### config.mk
export PLATFORM = asap7
export DESIGN_NAME = hack_cpu_ctrl
export DESIGN_NICKNAME = d
export VERILOG_FILES = /design/src/rtl/hack_cpu_ctrl.sv
export SDC_FILE = /design/constraint.sdc
export NUM_CORES = 1
export LEC_CHECK = 0
export BUFFER_PORTS_ARGS = -buffer_cell BUFx4_ASAP7_75t_R
export CORE_ASPECT_RATIO = 1.5
export CORE_MARGIN = 1.2
export CORE_UTILIZATION = 54
export CORNER = TC
export DETAILED_ROUTE_END_ITERATION = 8
export GPL_ROUTABILITY_DRIVEN = 0
export PLACE_DENSITY = 0.87
export SLEW_MARGIN = 0
export SYNTH_ARGS = -nofsm -noshare
export SYNTH_HDL_FRONTEND = slang
export SYNTH_SLANG_ARGS = --single-unit
export TNS_END_PERCENT = 100
### constraint.sdc
# times in ps, capacitances in fF
create_clock -name clk -period 440 [get_ports clk]
set_clock_uncertainty 10 [all_clocks]
set_input_delay 22 -clock clk [delete_from_list [all_inputs] [get_ports clk]]
set_output_delay 22 -clock clk [all_outputs]
set_load 2 [all_outputs]
### src/rtl/hack_cpu_ctrl.sv
// Multi-cycle Hack CPU controller: owns PC/A/D/IR, sequences FETCH/DECODE/EXEC,
// drives the external ALU and resolves writeback, memory writes and jumps.
module hack_cpu_ctrl (
    input  logic        clk,
    input  logic        rst,
    output logic [14:0] rom_addr,
    input  logic [15:0] rom_data,
    output logic [14:0] mem_addr,
    input  logic [15:0] mem_rdata,
    output logic [15:0] mem_wdata,
    output logic        mem_we,
    output logic [15:0] alu_x,
    output logic [15:0] alu_y,
    output logic        alu_zx,
    output logic        alu_nx,
    output logic        alu_zy,
    output logic        alu_ny,
    output logic        alu_f,
    output logic        alu_no,
    input  logic [15:0] alu_out,
    input  logic        alu_zr,
    input  logic        alu_ng,
    output logic [14:0] pc,
    output logic [15:0] a_reg,
    output logic [15:0] d_reg,
    output logic [15:0] retired
);

    typedef enum logic [1:0] {
        ST_FETCH  = 2'd0,
        ST_DECODE = 2'd1,
        ST_EXEC   = 2'd2
    } state_e;

    state_e      state_q, state_d;
    logic [14:0] pc_q, pc_d;
    logic [15:0] a_q, a_d;
    logic [15:0] d_q, d_d;
    logic [15:0] ir_q, ir_d;
    logic [15:0] retired_q, retired_d;
    logic        jump_taken;

    // ALU controls and operands come straight from IR in every state.
    assign alu_zx = ir_q[11];
    assign alu_nx = ir_q[10];
    assign alu_zy = ir_q[9];
    assign alu_ny = ir_q[8];
    assign alu_f  = ir_q[7];
    assign alu_no = ir_q[6];
    assign alu_x  = d_q;
    assign alu_y  = ir_q[12] ? mem_rdata : a_q;

    assign rom_addr  = pc_q;
    assign mem_addr  = a_q[14:0];
    assign mem_wdata = alu_out;
    assign mem_we    = (state_q == ST_EXEC) & ir_q[3] & ~rst;

    assign pc      = pc_q;
    assign a_reg   = a_q;
    assign d_reg   = d_q;
    assign retired = retired_q;

    assign jump_taken = (ir_q[2] & alu_ng) | (ir_q[1] & alu_zr) | (ir_q[0] & ~alu_zr & ~alu_ng);

    always_comb begin
        // NOTE: every _d gets its hold value first so no path leaves it unassigned (no latches).
        state_d   = state_q;
        pc_d      = pc_q;
        a_d       = a_q;
        d_d       = d_q;
        ir_d      = ir_q;
        retired_d = retired_q;

        unique case (state_q)
            ST_FETCH: state_d = ST_DECODE;
            ST_DECODE: begin
                ir_d = rom_data;
                if (!rom_data[15]) begin
                    a_d       = rom_data;
                    pc_d      = pc_q + 15'd1;
                    retired_d = retired_q + 16'd1;
                    state_d   = ST_FETCH;
                end else begin
                    state_d = ST_EXEC;
                end
            end
            ST_EXEC: begin
                if (ir_q[5]) a_d = alu_out;
                if (ir_q[4]) d_d = alu_out;
                // Jump target is the A value before this edge, even when A is also a destination.
                pc_d      = jump_taken ? a_q[14:0] : pc_q + 15'd1;
                retired_d = retired_q + 16'd1;
                state_d   = ST_FETCH;
            end
            default: state_d = ST_FETCH;
        endcase
    end

    // NOTE: sequential state uses non-blocking assignments only; the comb block above uses blocking.
    always_ff @(posedge clk) begin
        if (rst) begin
            state_q   <= ST_FETCH;
            pc_q      <= '0;
            a_q       <= '0;
            d_q       <= '0;
            ir_q      <= '0;
            retired_q <= '0;
        end else begin
            state_q   <= state_d;
            pc_q      <= pc_d;
            a_q       <= a_d;
            d_q       <= d_d;
            ir_q      <= ir_d;
            retired_q <= retired_d;
        end
    end

endmodule

==> impl_metrics.py, run 1 <==
metrics = {
    "grt": {
        "track_usage": 0.1123,
        "grt_max_degree": 63,
        "grt_pass1_vias": 5350,
        "grt_pass1_wl_mm": 2.598,
        "grt_remaining_overflow": 0,
    },
    "drt": {
        "drt_pass1_iterations": 4,
        "viasPerCell": 6.809,
        "ant_nets": 0,
        "wl_per_cell_um": 2.047,
        "drc_errors": 0,
        "routed_wl_mm": 1.670,
        "num_vias": 5556,
        "drt_first_iter_violations": 117,
    },
    "clock_network": {
        "cts_setup_buffers": 0,
        "clk_path_buf_depth": 2,
        "cts_made_buffers": 9,
        "clock-root-buffer": "BUFx4",
        "hold_buffers": 33,
        "cts.sinks": 78,
        "cts_tree": "built",
        "clock_latency_ps": 64,
        "ctsResizeCount": 0,
        "clk_pin_slew_worst_paths_ps": 25,
        "cts_max_level": 3,
    },
    "sta": {
        "timing.hold.ws_ps": 3.036,
        "fmax_mhz": 2724,
        "slew_violations": 0,
        "max_slew_margin": 0.4379,
        "fin_setup_tns_ps": 0,
        "hold_violations": 0,
        "finalWorstSetupSlack_ps": 72.88,
        "fin_crit_ps": 367.1,
        "rsz0062_at_grt": "false",
        "max_slew.worst_pin.slew_ps": 179.9,
        "finalCritPeriodShare": 0.8344,
        "setup_viol": 0,
    },
    "yosys": {
        "yosys.cell_count.top_type": "BUFx2",
        "netlist.area_leader.share": 0.3543,
        "synth_nets": 609,
        "yosysTopAreaCell": "DFFHQNx1",
        "yosysUniqueCellTypes": 35,
        "syn_avg_cell_area_um2": 0.1153,
        "yosysSeqAreaShare": 0.3543,
        "ys_warn_count": 1,
        "syn_inst": 557,
        "ys_ff_latch": 78,
        "synth_area_leaders": "DFFHQNx1 (35%), BUFx2 (10%), OA211x2 (8.9%)",
        "synth_top_cells_by_count": "BUFx2 (90), INVx1 (79), DFFHQNx1 (78), AO21x1 (64), OA211x2 (49)",
        "yosys_most_used_dff": "DFFHQNx1",
        "syn_area_um2": 64.20,
        "ys_async_sr_fraction": 0,
    },
    "die": {
        "rows": 48,
        "ios": 200,
        "die_w_um": 11.30,
        "die-area_um2": 178.0,
        "initial_core_util": 0.5593,
        "chipHeight_um": 15.75,
        "core_area_um2": 114.8,
    },
    "final_layout": {
        "diodes": 0,
        "final_area_um2": 86.28,
        "syn2layout_area_growth_pct": 34.41,
        "drive_gt1_frac": 0.4889,
        "fill_cells": 539,
        "final_nets": 767,
    },
    "worst_setup_path": {
        "path_max_fanout": 17,
        "cpPeakStageDelay_ps": 108,
        "start_kind": "flip-flop",
        "critPathRequiredTime_ps": 408,
        "crit_path_end_kind": "output pin",
        "cp_cell_sequence": "INVx1 > AO21x1 > BUFx4",
        "arrival_ps": 335,
        "crit_slowest_cell": "DFFHQNx1",
        "crit_type": "reg -> out",
        "crit_buf_inv": 2,
        "path_delay_family": "buffers and inverters",
    },
    "min_path": {
        "min_path_type": "in -> reg",
    },
    "placement": {
        "dp_hpwl_mm": 1.289,
        "place_ws_ps": 94.39,
        "place_area_um2": 80.88,
        "io_buffers": 199,
    },
    "power": {
        "power_density_nw_per_um2": 6423,
        "swShare": 0.2503,
        "p_int_mw": 0.4154,
        "p_clk_frac": 0.366,
        "p_comb_frac": 0.220,
        "cellLeakagePower_nw": 94.22,
        "ir_drop_mv": 2.680,
        "power.switching_mw": 0.1387,
        "seqPwrFrac": 0.414,
    },
    "flow_run": {
        "max_cap_violations": 0,
    },
    "outcome": {
        "status": "completed",
    },
}
==> kinds of logic after synthesis <==
| kind of cell | after synthesis | share of synthesized area |
|---|---|---|
| xor+xnor | 3 | 0.007495 |
| buf+inv | 174 | 0.1635 |
| compound gates | 149 | 0.2576 |
| flops | 78 | 0.3543 |
| simple gates | 153 | 0.2171 |
==> metal layers <==
metal,global-route usage,part of all wire,up-vias,wire [um]
M5,0.03320,0.044,0,73
M1,-,-,2140,-
M2,0.2132,0.31,2837,512
M3,0.2436,0.52,473,871
M7,0,0,-,0
M4,0.05351,0.13,106,213
M6,0,0,0,0
==> cell usage in the layout (no fill, tap or decap), types with 3 or more instances in the layout <==
cell,n
AND2x2,23
AND3x1,35
AND5x1,3
AO211x2,3
AO21x1,64
AO32x1,11
AOI211x1,3
AOI21x1,4
BUFx2,37
BUFx24,3
BUFx3,6
BUFx4,208
DFFHQNx1,78
INVx1,78
NAND2x1,42
NOR2x1,9
OA211x2,49
OAI21x1,5
OR2x2,6
OR3x1,22
OR5x1,4
XNOR2x2,3
==> worst paths after layout <==
check / slack (ps) / startpoint / depth (start not counted) / endpoint
setup / recovery: 73 / ir_q[12] / 3 / alu_y[6]
hold / removal: 3 / rom_data[9] / 3 / ir_q[9]
setup reg to reg: 87 / ir_q[0] / 5 / pc[13]
hold reg to reg: 50 / retired[3] / 1 / retired[3]
==> tightest hold or removal path: cells and delay by family <==
family                 cells  cell delay (ps)
buffers and inverters      2               40
AOI/OAI and AO/OA          1               31
==> stage by stage <==
step,power [mW],util,instances
final,0.5542,0.7518,816
after global routing,0.5646,0.7518,816
after CTS,0.5530,0.7499,813
after detailed placement,0.3551,0.7046,764
after global placement,0.3535,0.7046,764
after floorplan,0.3104,-,557
==> power by group through the flow <==
stage,combinational [mW],sequential [mW],clock [mW]
after global placement,0.115,0.238,0
after floorplan,0.0740,0.236,0
after CTS,0.122,0.230,0.201
final,0.122,0.229,0.203
after detailed placement,0.117,0.238,0
after global routing,0.127,0.230,0.208
==> final cells by class <==
class                   count  area (um2)  share of cell area
multi-input cells         305       30.95              0.3587
repair buffers            241       23.46              0.2719
flip-flops and latches     78       22.74              0.2636
inverters                  80       3.543             0.04106
well taps                  96       2.799             0.03244
clock buffers              15       2.712             0.03143
clock inverters             1     0.07290           0.0008449
(Power assumes the default switching activity.)
==> inputs of run 2 (changes only) <==
--- a/config.mk
+++ b/config.mk
@@ -8,11 +8,11 @@
 export BUFFER_PORTS_ARGS = -buffer_cell BUFx4_ASAP7_75t_R
 export CORE_ASPECT_RATIO = 1.5
 export CORE_MARGIN = 1.2
-export CORE_UTILIZATION = 54
+export CORE_UTILIZATION = 51
 export CORNER = TC
 export DETAILED_ROUTE_END_ITERATION = 8
 export GPL_ROUTABILITY_DRIVEN = 0
-export PLACE_DENSITY = 0.87
+export PLACE_DENSITY = 0.83
 export SLEW_MARGIN = 0
 export SYNTH_ARGS = -nofsm -noshare
 export SYNTH_HDL_FRONTEND = slang
==> constraint.sdc (replaced) <==
# times in ps, capacitances in fF
create_clock -name clk -period 366 [get_ports clk]
set_clock_uncertainty 10 [all_clocks]
set_input_delay 18.3 -clock clk [delete_from_list [all_inputs] [get_ports clk]]
set_output_delay 18.3 -clock clk [all_outputs]
set_load 2 [all_outputs]
==> impl_metrics.py, run 2 (synthesis gave the netlist of run 1 again) <==
metrics = {
    "outcome": {
        "status": "completed",
    },
    "grt": {
        "grt_pass1_vias": 5680,
        "grt_max_degree": 48,
        "track_usage": 0.1106,
        "grt_remaining_overflow": 0,
        "grt_pass1_wl_mm": 2.720,
    },
    "drt": {
        "drt_first_iter_violations": 144,
        "routed_wl_mm": 1.716,
        "drt_pass1_iterations": 4,
        "ant_nets": 0,
        "num_vias": 5735,
        "viasPerCell": 6.723,
        "wl_per_cell_um": 2.012,
        "drc_errors": 0,
    },
    "final_layout": {
        "drive_gt1_frac": 0.5113,
        "final_area_um2": 88.35,
        "diodes": 0,
        "layout_commonest_cell": "BUFx4",
        "final_cell_mix": "BUFx4 (208), INVx1 (78), DFFHQNx1 (78), BUFx2 (65), AO21x1 (64)",
        "syn2layout_area_growth_pct": 37.63,
        "final_nets": 800,
    },
    "sta": {
        "setup_viol": 0,
        "fin_crit_ps": 334.4,
        "fin_setup_tns_ps": 0,
        "timing.hold.ws_ps": 2.897,
        "finalCritPeriodShare": 0.9138,
        "slew_violations": 0,
        "fmax_mhz": 2990,
        "max_slew.worst_pin.slew_ps": 161.4,
        "hold_violations": 0,
        "rsz0062_at_grt": "false",
        "max_slew_margin": 0.4958,
    },
    "placement": {
        "place_area_um2": 81.40,
        "io_buffers": 199,
        "dp_hpwl_mm": 1.282,
    },
    "clock_network": {
        "hold_buffers": 64,
        "cts_max_level": 3,
        "cts.sinks": 78,
        "clk_pin_slew_worst_paths_ps": 26,
        "cts_made_buffers": 9,
        "cts_setup_buffers": 0,
        "clock_latency_ps": 65,
        "clk_path_buf_depth": 2,
        "ctsResizeCount": 0,
        "cts_tree": "built",
        "clock-root-buffer": "BUFx4",
    },
    "die": {
        "ios": 200,
        "die-area_um2": 186.6,
        "core_area_um2": 122.5,
        "rows": 50,
        "initial_core_util": 0.5242,
        "chipHeight_um": 16.14,
        "die_w_um": 11.56,
    },
    "power": {
        "cellLeakagePower_nw": 95.91,
        "p_comb_frac": 0.246,
        "p_clk_frac": 0.320,
        "seqPwrFrac": 0.434,
        "power_density_nw_per_um2": 7158,
        "ir_drop_mv": 3.628,
        "power.switching_mw": 0.1744,
        "swShare": 0.2758,
        "p_int_mw": 0.4579,
    },
    "worst_setup_path": {
        "start_kind": "flip-flop",
        "arrival_ps": 376,
        "crit_path_end_kind": "flip-flop",
        "critPathRequiredTime_ps": 407,
        "path_max_fanout": 22,
        "crit_type": "reg -> reg",
    },
    "min_path": {
        "min_path_type": "in -> reg",
    },
    "flow_run": {
        "max_cap_violations": 0,
    },
}
==> run 2: cell count changes in the layout (fill, tap and decap cells not counted), sizes merged <==
cell,before,now
BUF,256,285
INV,81,85
==> run 2: power groups by stage <==
stage          sequential [mW]  clock, mW  combinational, mW
6_report                 0.274      0.202              0.156
5_1_grt                  0.275      0.210              0.163
4_1_cts                  0.274      0.202              0.156
3_5_place_dp             0.285          0              0.144
3_3_place_gp             0.285          0              0.143
2_1_floorplan            0.284          0             0.0890
==> run 2: path summary, 6_finish.rpt <==
check	from	end	slack (ps)	depth (start not counted)
hold reg to reg	retired[3]	retired[3]	49	1
setup / recovery	state_q[1]	pc[13]	32	5
setup reg to reg	state_q[1]	pc[13]	32	5
hold / removal	rst	pc[2]	3	4
==> run 2: critical path, stage by stage, from the launching register on <==
cell      delay, ps
DFFHQNx1         64
INVx3            27
AND2x2           49
NAND2x1          88
OR3x1            37
AND5x1           41
==> run 2: per-stage QoR <==
| stage | util | total power [mW] | std cells | setup WS [ps] |
|---|---|---|---|---|
| 6_report | 0.7214 | 0.6325 | 853 | 31.55 |
| 5_1_grt | 0.7214 | 0.6472 | 853 | 20.76 |
| 4_1_cts | 0.7208 | 0.6324 | 852 | 34.19 |
| 3_5_place_dp | 0.6646 | 0.4290 | 772 | 36.03 |
| 3_3_place_gp | 0.6646 | 0.4274 | 772 | 42.43 |
| 2_1_floorplan | - | 0.3731 | 557 | 82.74 |
==> run 2: routing by layer <==
metal	wire length (um)	GRT usage	vias up
M3	882	0.2422	465
M5	105	0.04765	0
M4	178	0.03842	127
M6	0	0	0
M1	-	-	2206
M2	550	0.2074	2937
M7	0	0	-
==> run 2: area by class of cell <==
type / count / area, um2
clock buffer: 11 / 1.793
tap: 100 / 2.916
timing repair buffer: 274 / 25.98
fill: 581 / 34.12
inverter: 80 / 3.543
clock inverter: 5 / 0.4228
multi-input combinational: 305 / 30.95
sequential: 78 / 22.74
==> inputs of run 3 (changes only) <==
--- a/config.mk
+++ b/config.mk
@@ -5,10 +5,11 @@
 export SDC_FILE = /design/constraint.sdc
 export NUM_CORES = 1
 export LEC_CHECK = 0
+export ABC_AREA = 1
 export BUFFER_PORTS_ARGS = -buffer_cell BUFx4_ASAP7_75t_R
 export CORE_ASPECT_RATIO = 1.5
 export CORE_MARGIN = 1.2
-export CORE_UTILIZATION = 51
+export CORE_UTILIZATION = 52
 export CORNER = TC
 export DETAILED_ROUTE_END_ITERATION = 8
 export GPL_ROUTABILITY_DRIVEN = 0
==> impl_metrics.py, run 3 <==
metrics = {
    "outcome": {
        "status": "completed",
    },
    "flow_run": {
        "max_cap_violations": 0,
    },
    "sta": {
        "max_slew_margin": 0.3495,
        "fin_crit_ps": 321.2,
        "fin_setup_tns_ps": 0,
        "rsz0062_at_grt": "false",
        "max_slew.worst_pin.slew_ps": 208.1,
        "hold_violations": 0,
        "finalWorstSetupSlack_ps": 44.82,
        "setup_viol": 0,
        "fmax_mhz": 3113,
        "slew_violations": 0,
        "finalCritPeriodShare": 0.8776,
    },
    "drt": {
        "ant_nets": 0,
        "routed_wl_mm": 1.781,
        "drc_errors": 0,
        "drt_first_iter_violations": 92,
        "drt_pass1_iterations": 4,
        "num_vias": 5755,
        "viasPerCell": 6.290,
        "wl_per_cell_um": 1.946,
    },
    "clock_network": {
        "cts_made_buffers": 9,
        "cts_setup_buffers": 0,
        "cts_max_level": 3,
        "hold_buffers": 48,
        "clk_path_buf_depth": 2,
        "clock_latency_ps": 64,
        "cts.sinks": 78,
        "clock-root-buffer": "BUFx4",
        "cts_tree": "built",
        "clk_pin_slew_worst_paths_ps": 25,
        "ctsResizeCount": 0,
    },
    "power": {
        "swShare": 0.2674,
        "p_clk_frac": 0.349,
        "p_comb_frac": 0.261,
        "ir_drop_mv": 3.634,
        "seqPwrFrac": 0.390,
        "power.switching_mw": 0.1919,
        "power.total_mw": 0.7175,
        "cellLeakagePower_nw": 98.03,
        "power_density_nw_per_um2": 7550,
        "p_int_mw": 0.5255,
    },
    "final_layout": {
        "layout_commonest_cell": "BUFx4",
        "final_nets": 858,
        "drive_gt1_frac": 0.4587,
        "diodes": 0,
        "fill_cells": 685,
        "final_cell_mix": "BUFx4 (208), INVx1 (82), DFFHQNx1 (78), NOR2x1 (71), NAND2x1 (60)",
        "syn2layout_area_growth_pct": 33.95,
    },
    "worst_setup_path": {
        "path_max_fanout": 17,
        "start_kind": "flip-flop",
        "cpPeakStageDelay_ps": 77,
        "arrival_ps": 360,
        "crit_buf_inv": 2,
        "crit_type": "reg -> reg",
        "critPathRequiredTime_ps": 405,
        "cp_cell_sequence": "INVx3 > NOR2x2 > NAND2x1 > NAND2x2 > BUFx3 > AOI21x1 > OR2x2 > AOI21x1",
        "path_delay_family": "simple AND/OR/NAND/NOR gates",
        "crit_slowest_cell": "DFFHQNx1",
        "cpMostUsedCell": "AOI21x1",
        "crit_path_end_kind": "flip-flop",
    },
    "yosys": {
        "synth_comb_area_leader": "compound AO/OA/AOI/OAI gates",
        "synth_nets": 676,
        "syn_area_um2": 70.95,
        "ys_warn_count": 1,
        "synthSimpleGateAreaFrac": 0.2495,
        "syn_avg_cell_area_um2": 0.1137,
        "synth_area_leaders": "DFFHQNx1 (32%), AOI21x1 (9.0%), NOR2x1 (8.8%)",
        "synth_compound_area_frac": 0.2735,
        "yosys_most_used_dff": "DFFHQNx1",
        "ys_async_sr_fraction": 0,
        "ys_ff_latch": 78,
        "yosysUniqueCellTypes": 27,
        "yosysTopAreaCell": "DFFHQNx1",
        "netlist.area_leader.share": 0.3206,
        "yosys.cell_count.top_type": "BUFx2",
        "synth_top_cells_by_count": "BUFx2 (83), INVx1 (82), DFFHQNx1 (78), NOR2x1 (71), NAND2x1 (60)",
        "syn_inst": 624,
        "yosysSeqAreaShare": 0.3206,
        "synth_adder_area_share": 0,
        "synth_xor_area_frac": 0.004521,
    },
    "grt": {
        "grt_pass1_vias": 5749,
        "grt_max_degree": 35,
        "track_usage": 0.1076,
        "grt_pass1_wl_mm": 2.785,
        "grt_remaining_overflow": 0,
    },
    "die": {
        "die-area_um2": 199.4,
        "initial_core_util": 0.5347,
        "die_w_um": 11.94,
        "rows": 52,
        "core_area_um2": 132.7,
        "chipHeight_um": 16.71,
        "ios": 200,
    },
    "min_path": {
        "min_path_type": "in -> reg",
    },
    "placement": {
        "dp_hpwl_mm": 1.428,
        "place_ws_ps": 50.08,
        "io_buffers": 199,
    },
}
run 3: final cells by class:
type,instances,area [um2],share of cell area
Multi-Input combinational cell,370,37.43,0.3938
Timing Repair Buffer,262,25.15,0.2647
Clock inverter,1,0.07290,0.0007671
Tap cell,104,3.033,0.03191
Clock buffer,15,2.814,0.02961
Inverter,85,3.791,0.03989
Sequential cell,78,22.74,0.2393
run 3: layer usage:
layer | vias to the layer above | wire (um) | part of all wire | track usage
M7 | - | 0 | 0 | 0
M6 | 0 | 0 | 0 | 0
M5 | 0 | 88 | 0.049 | 0.03693
M4 | 96 | 216 | 0.12 | 0.04941
M3 | 371 | 902 | 0.51 | 0.2296
M2 | 2989 | 573 | 0.32 | 0.2063
M1 | 2299 | - | - | -
run 3: cell families after synthesis:
group           Yosys count
compound gates          180
xor+xnor                  2
simple gates            188
flops                    78
buf+inv                 176
run 3: worst min-delay path, cell delays in order:
cell,delay (ps)
BUFx2,16
BUFx4,25
NAND2x1,19
NOR2x1,12
run 3: power groups by stage:
stage	Clock, mW	Sequential (mW)	Combinational [mW]
floorplan	0	0.289	0.115
CTS	0.252	0.280	0.188
detailed placement	0	0.291	0.179
global placement	0	0.290	0.177
global route	0.259	0.281	0.195
finish	0.251	0.280	0.187
run 3: final timing paths:
path,from,to,slack [ps],cells after the start
worst max-delay path,state_q[1],pc[10],45,8
worst max register to register,state_q[1],pc[10],45,8
worst min-delay path,rom_data[15],state_q[1],2,4
worst min register to register,retired[6],retired[6],55,1
run 3: stage by stage:
stage	instance area (um2)	hold WS [ps]	cells	utilization
2_1_floorplan	70.95	17.19	624	-
4_1_cts	94.89	0.2051	913	0.7152
3_3_place_gp	88.50	50.64	849	0.6670
5_1_grt	95.03	1.272	915	0.7163
3_5_place_dp	88.50	50.52	849	0.6670
6_report	95.03	2.491	915	0.7163
